## src/rtl/nibble_serial_sat_addsub_if.sv

```systemverilog
// Start/busy/done handshake and operand/result bus for the nibble-serial
// saturating add/sub unit. The requester uses the master modport, the
// arithmetic unit uses the slave modport.
interface nibble_serial_sat_addsub_if #(
    parameter int WIDTH = 16
);
    logic             start;
    logic [1:0]       op;
    logic [WIDTH-1:0] a;
    logic [WIDTH-1:0] b;
    logic             busy;
    logic             done;
    logic [WIDTH-1:0] result;
    logic             err;

    modport master (
        output start, op, a, b,
        input  busy, done, result, err
    );

    modport slave (
        input  start, op, a, b,
        output busy, done, result, err
    );
endinterface

```

## src/rtl/nibble_serial_sat_addsub.sv

```systemverilog
// Multi-cycle signed saturating ADD / SUB / PADDSB unit. A single 4-bit
// add/sub slice plus a carry register processes one nibble per cycle, LSB
// nibble first. Operands are shifted right through the slice and the slice
// output is shifted into a shadow register from the top, so after NSTEP
// steps the shadow holds the whole sum in place. The result and error flag
// are held until the next completion.
module nibble_serial_sat_addsub #(
    parameter int WIDTH = 16
) (
    input  logic                     clk,
    input  logic                     rst,
    nibble_serial_sat_addsub_if.slave bus
);

    localparam int NSTEP = WIDTH / 4;
    localparam int CW    = (NSTEP > 1) ? $clog2(NSTEP) : 1;

    localparam logic [1:0] OP_ADD  = 2'b00;
    localparam logic [1:0] OP_SUB  = 2'b01;
    localparam logic [1:0] OP_PADD = 2'b10;
    localparam logic [1:0] OP_ILL  = 2'b11;

    // IDLE plus one run state; the nibble step N0..N(NSTEP-1) is held in step_q.
    localparam logic [0:0] ST_IDLE = 1'b0;
    localparam logic [0:0] ST_RUN  = 1'b1;

    localparam logic [CW-1:0]    LAST_STEP = CW'(NSTEP - 1);
    localparam logic [WIDTH-1:0] SAT_POS   = {1'b0, {(WIDTH-1){1'b1}}};
    localparam logic [WIDTH-1:0] SAT_NEG   = {1'b1, {(WIDTH-1){1'b0}}};

    logic [0:0]       state_q;
    logic [CW-1:0]    step_q;
    logic [1:0]       op_q;
    logic [WIDTH-1:0] a_sh_q;
    logic [WIDTH-1:0] b_sh_q;
    logic [WIDTH-1:0] shadow_q;
    logic             carry_q;
    logic             sticky_q;
    logic [WIDTH-1:0] result_q;
    logic             err_q;
    logic             done_q;

    logic [3:0]       nib_a;
    logic [3:0]       nib_b;
    logic             cin;
    logic [4:0]       sum5;
    logic             nib_ovf;
    logic [3:0]       nib_out;
    logic [WIDTH+3:0] shift_cat;
    logic [WIDTH-1:0] shadow_next;
    logic             last_step;
    logic [WIDTH-1:0] final_val;
    logic             final_err;

    // Shared nibble slice: operand conditioning, add, per-nibble overflow and
    // the completion value that is committed when leaving the last step.
    always_comb begin
        // NOTE: every signal assigned in this block gets a default first so no
        // path can leave it unassigned and infer a latch.
        nib_a       = a_sh_q[3:0];
        nib_b       = (op_q == OP_SUB) ? ~b_sh_q[3:0] : b_sh_q[3:0];
        cin         = (op_q == OP_PADD) ? 1'b0 : carry_q;
        sum5        = {1'b0, nib_a} + {1'b0, nib_b} + {4'b0000, cin};
        // For SUB the inverted B makes this the a/b-sign-differs rule; on the
        // top nibble it is exactly the full-width ADD/SUB overflow condition.
        nib_ovf     = (nib_a[3] == nib_b[3]) && (sum5[3] != nib_a[3]);
        nib_out     = sum5[3:0];
        if (op_q == OP_PADD && nib_ovf) begin
            nib_out = nib_a[3] ? 4'h8 : 4'h7;
        end
        shift_cat   = {nib_out, shadow_q};
        shadow_next = shift_cat[WIDTH+3:4];
        last_step   = (step_q == LAST_STEP);

        final_val   = shadow_next;
        final_err   = 1'b0;
        case (op_q)
            OP_ADD, OP_SUB: begin
                final_err = nib_ovf;
                if (nib_ovf) begin
                    final_val = nib_a[3] ? SAT_NEG : SAT_POS;
                end
            end
            OP_PADD: begin
                final_err = sticky_q | nib_ovf;
            end
            OP_ILL: begin
                final_val = '0;
                final_err = 1'b1;
            end
            default: begin
                final_val = '0;
                final_err = 1'b1;
            end
        endcase
    end

    // Sequencer: accept in IDLE, one nibble per cycle, commit on the last step.
    always_ff @(posedge clk) begin
        // NOTE: state registers use non-blocking assignments so every register
        // samples the pre-edge values of the others, matching the hardware.
        if (rst) begin
            state_q  <= ST_IDLE;
            step_q   <= '0;
            op_q     <= OP_ADD;
            a_sh_q   <= '0;
            b_sh_q   <= '0;
            shadow_q <= '0;
            carry_q  <= 1'b0;
            sticky_q <= 1'b0;
            result_q <= '0;
            err_q    <= 1'b0;
            done_q   <= 1'b0;
        end else begin
            done_q <= 1'b0;
            case (state_q)
                ST_IDLE: begin
                    if (bus.start) begin
                        op_q     <= bus.op;
                        a_sh_q   <= bus.a;
                        b_sh_q   <= bus.b;
                        shadow_q <= '0;
                        carry_q  <= (bus.op == OP_SUB);
                        sticky_q <= 1'b0;
                        step_q   <= '0;
                        state_q  <= ST_RUN;
                    end
                end
                ST_RUN: begin
                    a_sh_q   <= a_sh_q >> 4;
                    b_sh_q   <= b_sh_q >> 4;
                    shadow_q <= shadow_next;
                    carry_q  <= sum5[4];
                    sticky_q <= sticky_q | nib_ovf;
                    step_q   <= step_q + 1'b1;
                    if (last_step) begin
                        result_q <= final_val;
                        err_q    <= final_err;
                        done_q   <= 1'b1;
                        state_q  <= ST_IDLE;
                    end
                end
                default: begin
                    state_q <= ST_IDLE;
                end
            endcase
        end
    end

    // Output mapping.
    always_comb begin
        bus.busy   = (state_q == ST_RUN);
        bus.done   = done_q;
        bus.result = result_q;
        bus.err    = err_q;
    end

endmodule
```

## src/flat_wrapper.sv

```systemverilog
// flat-port wrapper written by rule: the top's interface ports become plain ports
module nibble_serial_sat_addsub_flat 
#(
    parameter int WIDTH = 16
)
  (clk, rst, bus_start, bus_op, bus_a, bus_b, bus_busy, bus_done, bus_result, bus_err);
  nibble_serial_sat_addsub_if #(.WIDTH(WIDTH)) bus_i ();
  input  logic clk;
  input  logic rst;
  input wire logic [$bits(bus_i.start)-1:0] bus_start;
  input wire logic [$bits(bus_i.op)-1:0] bus_op;
  input wire logic [$bits(bus_i.a)-1:0] bus_a;
  input wire logic [$bits(bus_i.b)-1:0] bus_b;
  output wire logic [$bits(bus_i.busy)-1:0] bus_busy;
  output wire logic [$bits(bus_i.done)-1:0] bus_done;
  output wire logic [$bits(bus_i.result)-1:0] bus_result;
  output wire logic [$bits(bus_i.err)-1:0] bus_err;
  assign bus_i.start = bus_start;
  assign bus_i.op = bus_op;
  assign bus_i.a = bus_a;
  assign bus_i.b = bus_b;
  assign bus_busy = bus_i.busy;
  assign bus_done = bus_i.done;
  assign bus_result = bus_i.result;
  assign bus_err = bus_i.err;
  nibble_serial_sat_addsub #(.WIDTH(WIDTH)) u_core (.clk(clk), .rst(rst), .bus(bus_i));
endmodule
```

## config.mk

```make
export PLATFORM = asap7
export DESIGN_NAME = nibble_serial_sat_addsub_flat
export DESIGN_NICKNAME = d
export VERILOG_FILES = /design/src/rtl/nibble_serial_sat_addsub_if.sv /design/src/rtl/nibble_serial_sat_addsub.sv /design/src/flat_wrapper.sv
export SDC_FILE = /design/constraint.sdc
export NUM_CORES = 1
export LEC_CHECK = 0
export BUFFER_PORTS_ARGS = -buffer_cell BUFx4_ASAP7_75t_R
export CORE_ASPECT_RATIO = 1.75
export CORE_MARGIN = 1.5
export CORE_UTILIZATION = 50
export CORNER = TC
export CTS_BUF_LIST = BUFx16f_ASAP7_75t_R
export DETAILED_ROUTE_END_ITERATION = 12
export GPL_TIMING_DRIVEN = 0
export PLACE_DENSITY = 0.73
export SYNTH_ARGS = -nofsm -noshare
export SYNTH_HDL_FRONTEND = slang
export SYNTH_SLANG_ARGS = --single-unit
```

## constraint.sdc

```tcl
# times in ps, capacitances in fF
create_clock -name clk -period 482 [get_ports clk]
set_input_delay 96.4 -clock clk [delete_from_list [all_inputs] [get_ports clk]]
set_output_delay 96.4 -clock clk [all_outputs]
set_load 10 [all_outputs]
```

==> metrics.cfg, run 1 <==
[flow_run]
maxCapViolCount = 0

[finish]
n_antenna_cell = 0
drive_above_1_share_pct = 42.0
utilization_pct = 63.3
final_cells = 525
fin_nets = 465
area_delta_synth_final_pct = 23.3

[critical_path]
endpoint = u_core.bus.result[10]
worstPathRequired_ps = 514
crit_path_start = u_core.op_q[1]
reg2reg_slack_ps = 71
criticalPathCategory = reg -> reg
r2r_cells = 12
cp-end-kind = flop
critPathLaunchType = flop
crit_fanout = 10
cp_data_arrival_time_ps = 444
reg2reg_to = u_core.bus.result[10]
reg2reg_from = u_core.op_q[1]

[timing]
setup_viol = 0
slew_violations = 0
setup_tns_ps = 0
finalCritPeriodShare_pct = 85.3
slew_headroom_pct = 69.1
hold_viol_final = 0
layout_setup_ws_ps = 70.8
tightest_slew_ps = 98.8
fmax_mhz = 2430
final.min_clock_period_ps = 411
clock_skew_ps = 4.54
rsz0062_at_grt = false

[drt]
firstDrtPassIters = 3
dr.first_iter.drc_count = 57
m4_length_microns = 55
remaining_drc_errors = 0
m2_length_microns = 334
vias_per_cell = 6.56
wl_per_cell_microns = 1.95
wl_mm = 1.03
m3_length_microns = 593
vias = 3444
detail-route-antenna-nets = 0

[synth]
synth_top_area_share_pct = 40.0
synth_comb_area_leader = compound AO/OA/AOI/OAI gates
ys_seq_elements = 69
yosys.area_share.simple_pct = 16.4
synthDistinctLibCells = 30
synthesis.nets = 400
seq_area_frac_synth_pct = 40.0
yosys.area.top_type = DFFHQNx1
netlist_area_sq_um = 50.3
syn-mean-instance-area_sq_um = 0.139
ys_top_cells_by_area = DFFHQNx1, OA211x2, AOI211x1
yosysWarnings = 1
async_flop_share_pct = 0
synth_most_common_cell = DFFHQNx1
synthTopCellsByCount = DFFHQNx1, OA211x2, NAND2x1
synth_compound_area_share_pct = 33.4
syn_inst = 361
synthAdderAreaFrac_pct = 1.07
synth_xor_area_share_pct = 0.956
synthFlopType = DFFHQNx1

[clock_network]
cts_made_buffers = 9
cts_resized = 0
clk_latency_ps = 48
clockBufferDepth = 2
cts_root_buffer = BUFx16f
cts.clk_slew.worst_paths_ps = 11
cts_tree = done
cts.sinks = 69
holdBufCountCts = 0
postCtsSetupBuffers = 0
htree_num_levels = 3

[grt]
grt_use_total_pct = 7.67
grt_max_degree = 11
grt_pass1_wl_mm = 1.65
overflow = 0
grt_pass1_vias = 3517

[place]
numPortBuffers = 54
finalWeightedCongestion = 0.543
placed_cells = 511
pre_cts_slack_ps = 72.6
hpwlAfterDp_microns = 818

[power]
ir_drop_uv = 2500
power_density_nw_per_um2 = 7820
leakagePower_nw = 55.4

[floorplanning]
die-area_sq_um = 172
chipHeight_microns = 16.3
die_w_microns = 10.6
ioPinCount = 56
initial_core_util_pct = 51.4
rows = 48
core_sq_um = 98.0

[status]
status = completed

[worst_hold_path]
hold_class = reg -> reg

-- layout make-up --
class / instances / area (sq um)
repair buffers: 54 / 5.51
well taps: 96 / 2.80
plain buffers: 27 / 2.52
flip-flops and latches: 69 / 20.1
fillers: 526 / 35.9
clock inverters: 4 / 0.204
multi-input cells: 231 / 26.1
inverters: 34 / 1.59
clock buffers: 10 / 3.21
-- routing by layer --
metal	vias up	track usage (%)	part of all wire (%)
M1	1398	-	-
M2	1879	13.0	33
M3	131	18.3	58
M4	36	2.05	5.4
M5	0	3.39	4.1
M6	0	0	0
M7	-	0	0
-- worst max-delay path: stages (launching register included) --
cell      delay, ps
DFFHQNx1         58
BUFx12f          27
NAND2x1          19
XNOR2x2          40
FAx1             23
INVx1            25
AO221x1          42
OA211x2          36
BUFx6f           22
AO21x2           32
BUFx12f          24
OAI21x1          13
OA211x2          29
-- kinds of logic after synthesis --
family | count (synthesis)
flip-flops | 69
AND/OR/NAND/NOR | 94
adder cells (fa/ha/maj) | 3
XOR/XNOR | 3
buffers and inverters | 61
AO/OA/AOI/OAI | 131
-- where the power goes --
part / total [mW] / leakage [nW] / switching [mW] / internal (mW)
registers: 0.190 / 15.4 / 0.00741 / 0.183
clock network: 0.216 / 5.27 / 0.0726 / 0.143
logic: 0.0792 / 34.7 / 0.0401 / 0.0391
total: 0.485 / 55.4 / 0.120 / 0.365
-- worst min-delay path by stage --
stage | cells after the start | from | end
5_1_grt | 1 | u_core.a_sh_q[7] | u_core.a_sh_q[3]
3_5_place_dp | 1 | u_core.a_sh_q[4] | u_core.a_sh_q[0]
2_1_floorplan | 1 | u_core.bus.result[15] | u_core.bus.result[15]
3_3_place_gp | 1 | u_core.a_sh_q[9] | u_core.a_sh_q[5]
4_1_cts | 1 | u_core.b_sh_q[8] | u_core.b_sh_q[4]
6_report | 1 | u_core.b_sh_q[8] | u_core.b_sh_q[4]
-- placed cells by master, fill, tap and decap left out, drive strengths merged --
master  instances
AND2            9
AND3            7
AND4            1
AO21            8
AO221           1
AO32            1
AOI21           2
AOI211         28
BUF            91
DFFHQN         69
FA              2
INV            38
MAJ             1
NAND2          42
NOR2           13
OA21           18
OA211          48
OA22            1
OA31            2
OAI21          18
OAI22           4
OR2             3
OR3            18
OR4             1
XNOR2           3
-- stage by stage --
step | power [mW] | instance area, sq um | hold WS (ps)
final | 0.485 | 62.0 | 56.0
after global routing | 0.496 | 62.0 | 58.7
after CTS | 0.487 | 62.0 | 56.6
after detailed placement | 0.273 | 58.6 | 58.0
after global placement | 0.272 | 58.6 | 57.4
after floorplan | 0.256 | 50.3 | 56.3
-- registers in the layout, indices dropped and copies added (netlist names) --
register and cells:
u_core.shadow_q 12, u_core.bus.busy 1, u_core.b_sh_q 16, u_core.bus.result 16, u_core.step_q 2, u_core.op_q 2, u_core.bus.err 1, u_core.a_sh_q 16
u_core.bus.done 1, u_core.carry_q 1, u_core.sticky_q 1
Power figures use the tool's default switching activity.
==> run 2, diff against run 1 <==
--- a/config.mk
+++ b/config.mk
@@ -13,7 +13,7 @@
 export CTS_BUF_LIST = BUFx16f_ASAP7_75t_R
 export DETAILED_ROUTE_END_ITERATION = 12
 export GPL_TIMING_DRIVEN = 0
-export PLACE_DENSITY = 0.73
+export PLACE_DENSITY = 0.78
 export SYNTH_ARGS = -nofsm -noshare
 export SYNTH_HDL_FRONTEND = slang
 export SYNTH_SLANG_ARGS = --single-unit
==> metrics.cfg, run 2 (same netlist as run 1, synthesis figures left out) <==
[status]
status = completed

[finish]
utilization_pct = 64.0
final_cells = 527
drive_above_1_share_pct = 42.7
finish.instance_area_sq_um = 62.7
area_delta_synth_final_pct = 24.7
layout.cells.most_common_list = DFFHQNx1, BUFx4, OA211x2
n_antenna_cell = 0
fin_nets = 465
layout_commonest_cell = DFFHQNx1

[clock_network]
cts_resized = 0
holdBufCountCts = 0
clk_latency_ps = 48
postCtsSetupBuffers = 0
cts.clk_slew.worst_paths_ps = 11
cts_made_buffers = 9
cts.sinks = 69
cts_root_buffer = BUFx16f
clockBufferDepth = 2
htree_num_levels = 3
cts_tree = done

[timing]
whs_ps = 58.4
fmax_mhz = 2450
hold_viol_final = 0
clock_skew_ps = 4.41
final.min_clock_period_ps = 409
setup_tns_ps = 0
tightest_slew_ps = 101
finalCritPeriodShare_pct = 84.8
slew_violations = 0
rsz0062_at_grt = false
layout_setup_ws_ps = 73.4
slew_headroom_pct = 68.4
setup_viol = 0

[drt]
dr.first_iter.drc_count = 53
firstDrtPassIters = 4
wl_mm = 1.02
vias_per_cell = 6.46
remaining_drc_errors = 0
m2_length_microns = 335
m4_length_microns = 67
m3_length_microns = 581
detail-route-antenna-nets = 0
vias = 3406
wl_per_cell_microns = 1.94

[floorplanning]
ioPinCount = 56
chipHeight_microns = 16.3
rows = 48
die_w_microns = 10.6
initial_core_util_pct = 51.4
core_sq_um = 98.0
die-area_sq_um = 172

[critical_path]
worstPathRequired_ps = 516
criticalPathCategory = reg -> reg
critPathLaunchType = flop
cp_data_arrival_time_ps = 442
cp-end-kind = flop
crit_fanout = 10
slowest_stage = DFFHQNx1
r2r_cells = 12
cp_cell_sequence = BUFx12f -> NAND2x1 -> XNOR2x2 -> FAx1 -> INVx1 -> AO221x1 -> OA211x2 -> BUFx6f -> AO21x2 -> BUFx12f -> OAI21x1 -> OA211x2
worst_path_largest_cell_delay_ps = 58

[grt]
grt_max_degree = 13
grt_pass1_wl_mm = 1.64
overflow = 0
grt_use_total_pct = 7.53
grt_pass1_vias = 3459

[place]
finalWeightedCongestion = 0.550
placed_area_sq_um = 58.6
pre_cts_slack_ps = 73.2
placed_cells = 511
hpwlAfterDp_microns = 809
numPortBuffers = 54

[power]
ir_drop_uv = 2830
p_total_uw = 521
power_density_nw_per_um2 = 8300
leakagePower_nw = 56.5

[worst_hold_path]
whs_path_depth = 1
hold_class = reg -> reg

[flow_run]
maxCapViolCount = 0

-- run 2: cell count changes in the layout (fill, tap and decap cells not counted) --
cell / change
BUFx16f: +2
INVx1: -2
INVx3: +2
-- run 2: worst max-delay path: cells and delay by family, from the launching register on --
family	cells	cell delay (ps)
flops	1	58
simple gates	1	18
compound gates	5	152
buf+inv	4	98
fa+ha+maj	1	22
xor+xnor	1	40
-- run 2: final timing paths --
kind / from / to / slack (ps)
hold reg to reg: u_core.a_sh_q[7] / u_core.a_sh_q[3] / 58
hold / removal: u_core.a_sh_q[7] / u_core.a_sh_q[3] / 58
setup / recovery: u_core.op_q[1] / u_core.bus.result[10] / 73
setup reg to reg: u_core.op_q[1] / u_core.bus.result[10] / 73
-- run 2: area by class of cell --
cell class | instances | area [sq um]
Buffer | 27 | 2.52
Inverter | 34 | 1.59
Fill cell | 500 | 35.2
Multi-Input combinational cell | 231 | 26.1
Clock inverter | 4 | 0.262
Sequential cell | 69 | 20.1
Clock buffer | 12 | 3.85
Tap cell | 96 | 2.80
Timing Repair Buffer | 54 | 5.51
-- run 2: power by group --
group | leakage, nW | switching [mW] | internal, mW
registers | 15.4 | 0.00743 | 0.182
logic | 34.7 | 0.0401 | 0.0391
clock network | 6.39 | 0.0790 | 0.172
-- run 2: metal layers --
layer | global-route usage (%) | share of wire (%)
M7 | 0 | 0
M5 | 2.99 | 3.6
M4 | 2.69 | 6.6
M6 | 0 | 0
M3 | 17.7 | 57
M2 | 12.7 | 33
==> run 3, diff against run 2 <==
--- a/config.mk
+++ b/config.mk
@@ -13,7 +13,7 @@
 export CTS_BUF_LIST = BUFx16f_ASAP7_75t_R
 export DETAILED_ROUTE_END_ITERATION = 12
 export GPL_TIMING_DRIVEN = 0
-export PLACE_DENSITY = 0.78
+export PLACE_DENSITY = 0.8
 export SYNTH_ARGS = -nofsm -noshare
 export SYNTH_HDL_FRONTEND = slang
 export SYNTH_SLANG_ARGS = --single-unit
==> constraint.sdc (replaced) <==
# times in ps, capacitances in fF
create_clock -name clk -period 330 [get_ports clk]
set_input_delay 66 -clock clk [delete_from_list [all_inputs] [get_ports clk]]
set_output_delay 66 -clock clk [all_outputs]
set_load 10 [all_outputs]
==> metrics.cfg, run 3 (same netlist as run 1, synthesis figures left out) <==
[finish]
fin_nets = 473
utilization_pct = 64.4
n_antenna_cell = 0
layout_commonest_cell = DFFHQNx1
drive_above_1_share_pct = 44.0
area_delta_synth_final_pct = 25.4
layout.cells.most_common_list = DFFHQNx1, BUFx4, OA211x2
nFillCells = 467

[floorplanning]
rows = 48
ioPinCount = 56
core_sq_um = 98.0
die_w_microns = 10.6
die-area_sq_um = 172
chipHeight_microns = 16.3
initial_core_util_pct = 51.4

[power]
leakagePower_nw = 57.4
power_density_nw_per_um2 = 11400
ir_drop_uv = 3590

[grt]
overflow = 0
grt_pass1_wl_mm = 1.64
grt_pass1_vias = 3565
grt_use_total_pct = 7.51
grt_max_degree = 28

[clock_network]
cts.sinks = 69
clockBufferDepth = 2
holdBufCountCts = 0
cts_tree = done
clk_latency_ps = 48
cts.clk_slew.worst_paths_ps = 11
cts_made_buffers = 9
cts_root_buffer = BUFx16f
htree_num_levels = 3

[timing]
layout_setup_ws_ps = -46.6
final.min_clock_period_ps = 377
setup_tns_ps = -797
fmax_mhz = 2660
rsz0062_at_grt = true
slew_violations = 0
clock_skew_ps = 5.27
tightest_slew_ps = 124
slew_headroom_pct = 61.2
finalCritPeriodShare_pct = 114
setup_viol = 23
hold_viol_final = 0

[critical_path]
worstPathRequired_ps = 360
critPathLaunchType = flop
cp_cell_sequence = BUFx12 -> NAND2x2 -> XNOR2x2 -> FAx1 -> INVx1 -> BUFx3 -> FAx1 -> XNOR2x2 -> XNOR2x2 -> OR3x1 -> AND3x1 -> AOI211x1
cp-end-kind = flop
slowest_stage = DFFHQNx1
worst_path_largest_cell_delay_ps = 51
cp_data_arrival_time_ps = 407
cp_top_family = XOR/XNOR gates
criticalPathCategory = reg -> reg
crit_path_frequent_cell = XNOR2x2
critPathBufInv = 3
crit_fanout = 4

[drt]
firstDrtPassIters = 4
detail-route-antenna-nets = 0
remaining_drc_errors = 0
vias_per_cell = 6.45
wl_mm = 1.02
wl_per_cell_microns = 1.90
vias = 3451
dr.first_iter.drc_count = 92

[place]
hpwlAfterDp_microns = 797
numPortBuffers = 54
finalWeightedCongestion = 0.548

[status]
violations = setup timing
status = finished with violations

[flow_run]
maxCapViolCount = 0

[worst_hold_path]
hold_class = reg -> reg

-- run 3: timing repair --
action,in CTS,in global routing
endpoints found under the setup margin,23,23
resized for setup,6,1
setup buffers,10,0
pin swaps,12,6
gates cloned,1,0
-- run 3: cell type report --
cell class	count	area (sq um)	share of cell area [%]
tap	96	2.80	4.44
inverter	34	1.62	2.57
timing repair buffer	65	6.65	10.5
multi-input combinational	231	26.1	41.4
buffer	24	2.22	3.51
clock buffer	10	3.21	5.08
clock inverter	6	0.335	0.532
sequential	69	20.1	31.9
-- run 3: worst paths after layout --
kind / to / from / depth (start not counted) / slack (ps)
min reg2reg: u_core.b_sh_q[1] / u_core.b_sh_q[5] / 1 / 54
max: u_core.bus.result[14] / u_core.op_q[1] / 12 / -47
min: u_core.b_sh_q[1] / u_core.b_sh_q[5] / 1 / 54
max reg2reg: u_core.bus.result[14] / u_core.op_q[1] / 12 / -47
-- run 3: power by group --
group	total, mW	switching [mW]	internal [mW]
clock network	0.321	0.109	0.211
logic	0.122	0.0599	0.0621
registers	0.277	0.0109	0.267
-- run 3: per-layer routing --
layer  routed length, microns  track usage (%)  vias up
M1                          -                -     1415
M6                          0                0        0
M7                          0                0        -
M4                         75             3.35       33
M3                        586             17.9      142
M5                         32             2.54        0
M2                        321             12.1     1861
-- run 3: worst reg2reg max path: stages (launching register included) --
cell and delay [ps]:
DFFHQNx1 51, BUFx12 31, NAND2x2 14, XNOR2x2 39, FAx1 24, INVx1 20
BUFx3 24, FAx1 24, XNOR2x2 43, XNOR2x2 28, OR3x1 29, AND3x1 18
AOI211x1 14
-- run 3: metrics by stage --
| step | total power [mW] | hold slack (ps) | std cells | area [sq um] | setup WS [ps] |
|---|---|---|---|---|---|
| after floorplan | 0.374 | 56.3 | 361 | 50.4 | -57.3 |
| after global placement | 0.397 | 57.6 | 511 | 58.7 | -71.2 |
| after detailed placement | 0.399 | 58.4 | 511 | 58.7 | -76.0 |
| after CTS | 0.721 | 57.1 | 535 | 63.0 | -46.7 |
| after global routing | 0.736 | 56.5 | 535 | 63.1 | -57.9 |
| final | 0.720 | 54.2 | 535 | 63.1 | -46.6 |
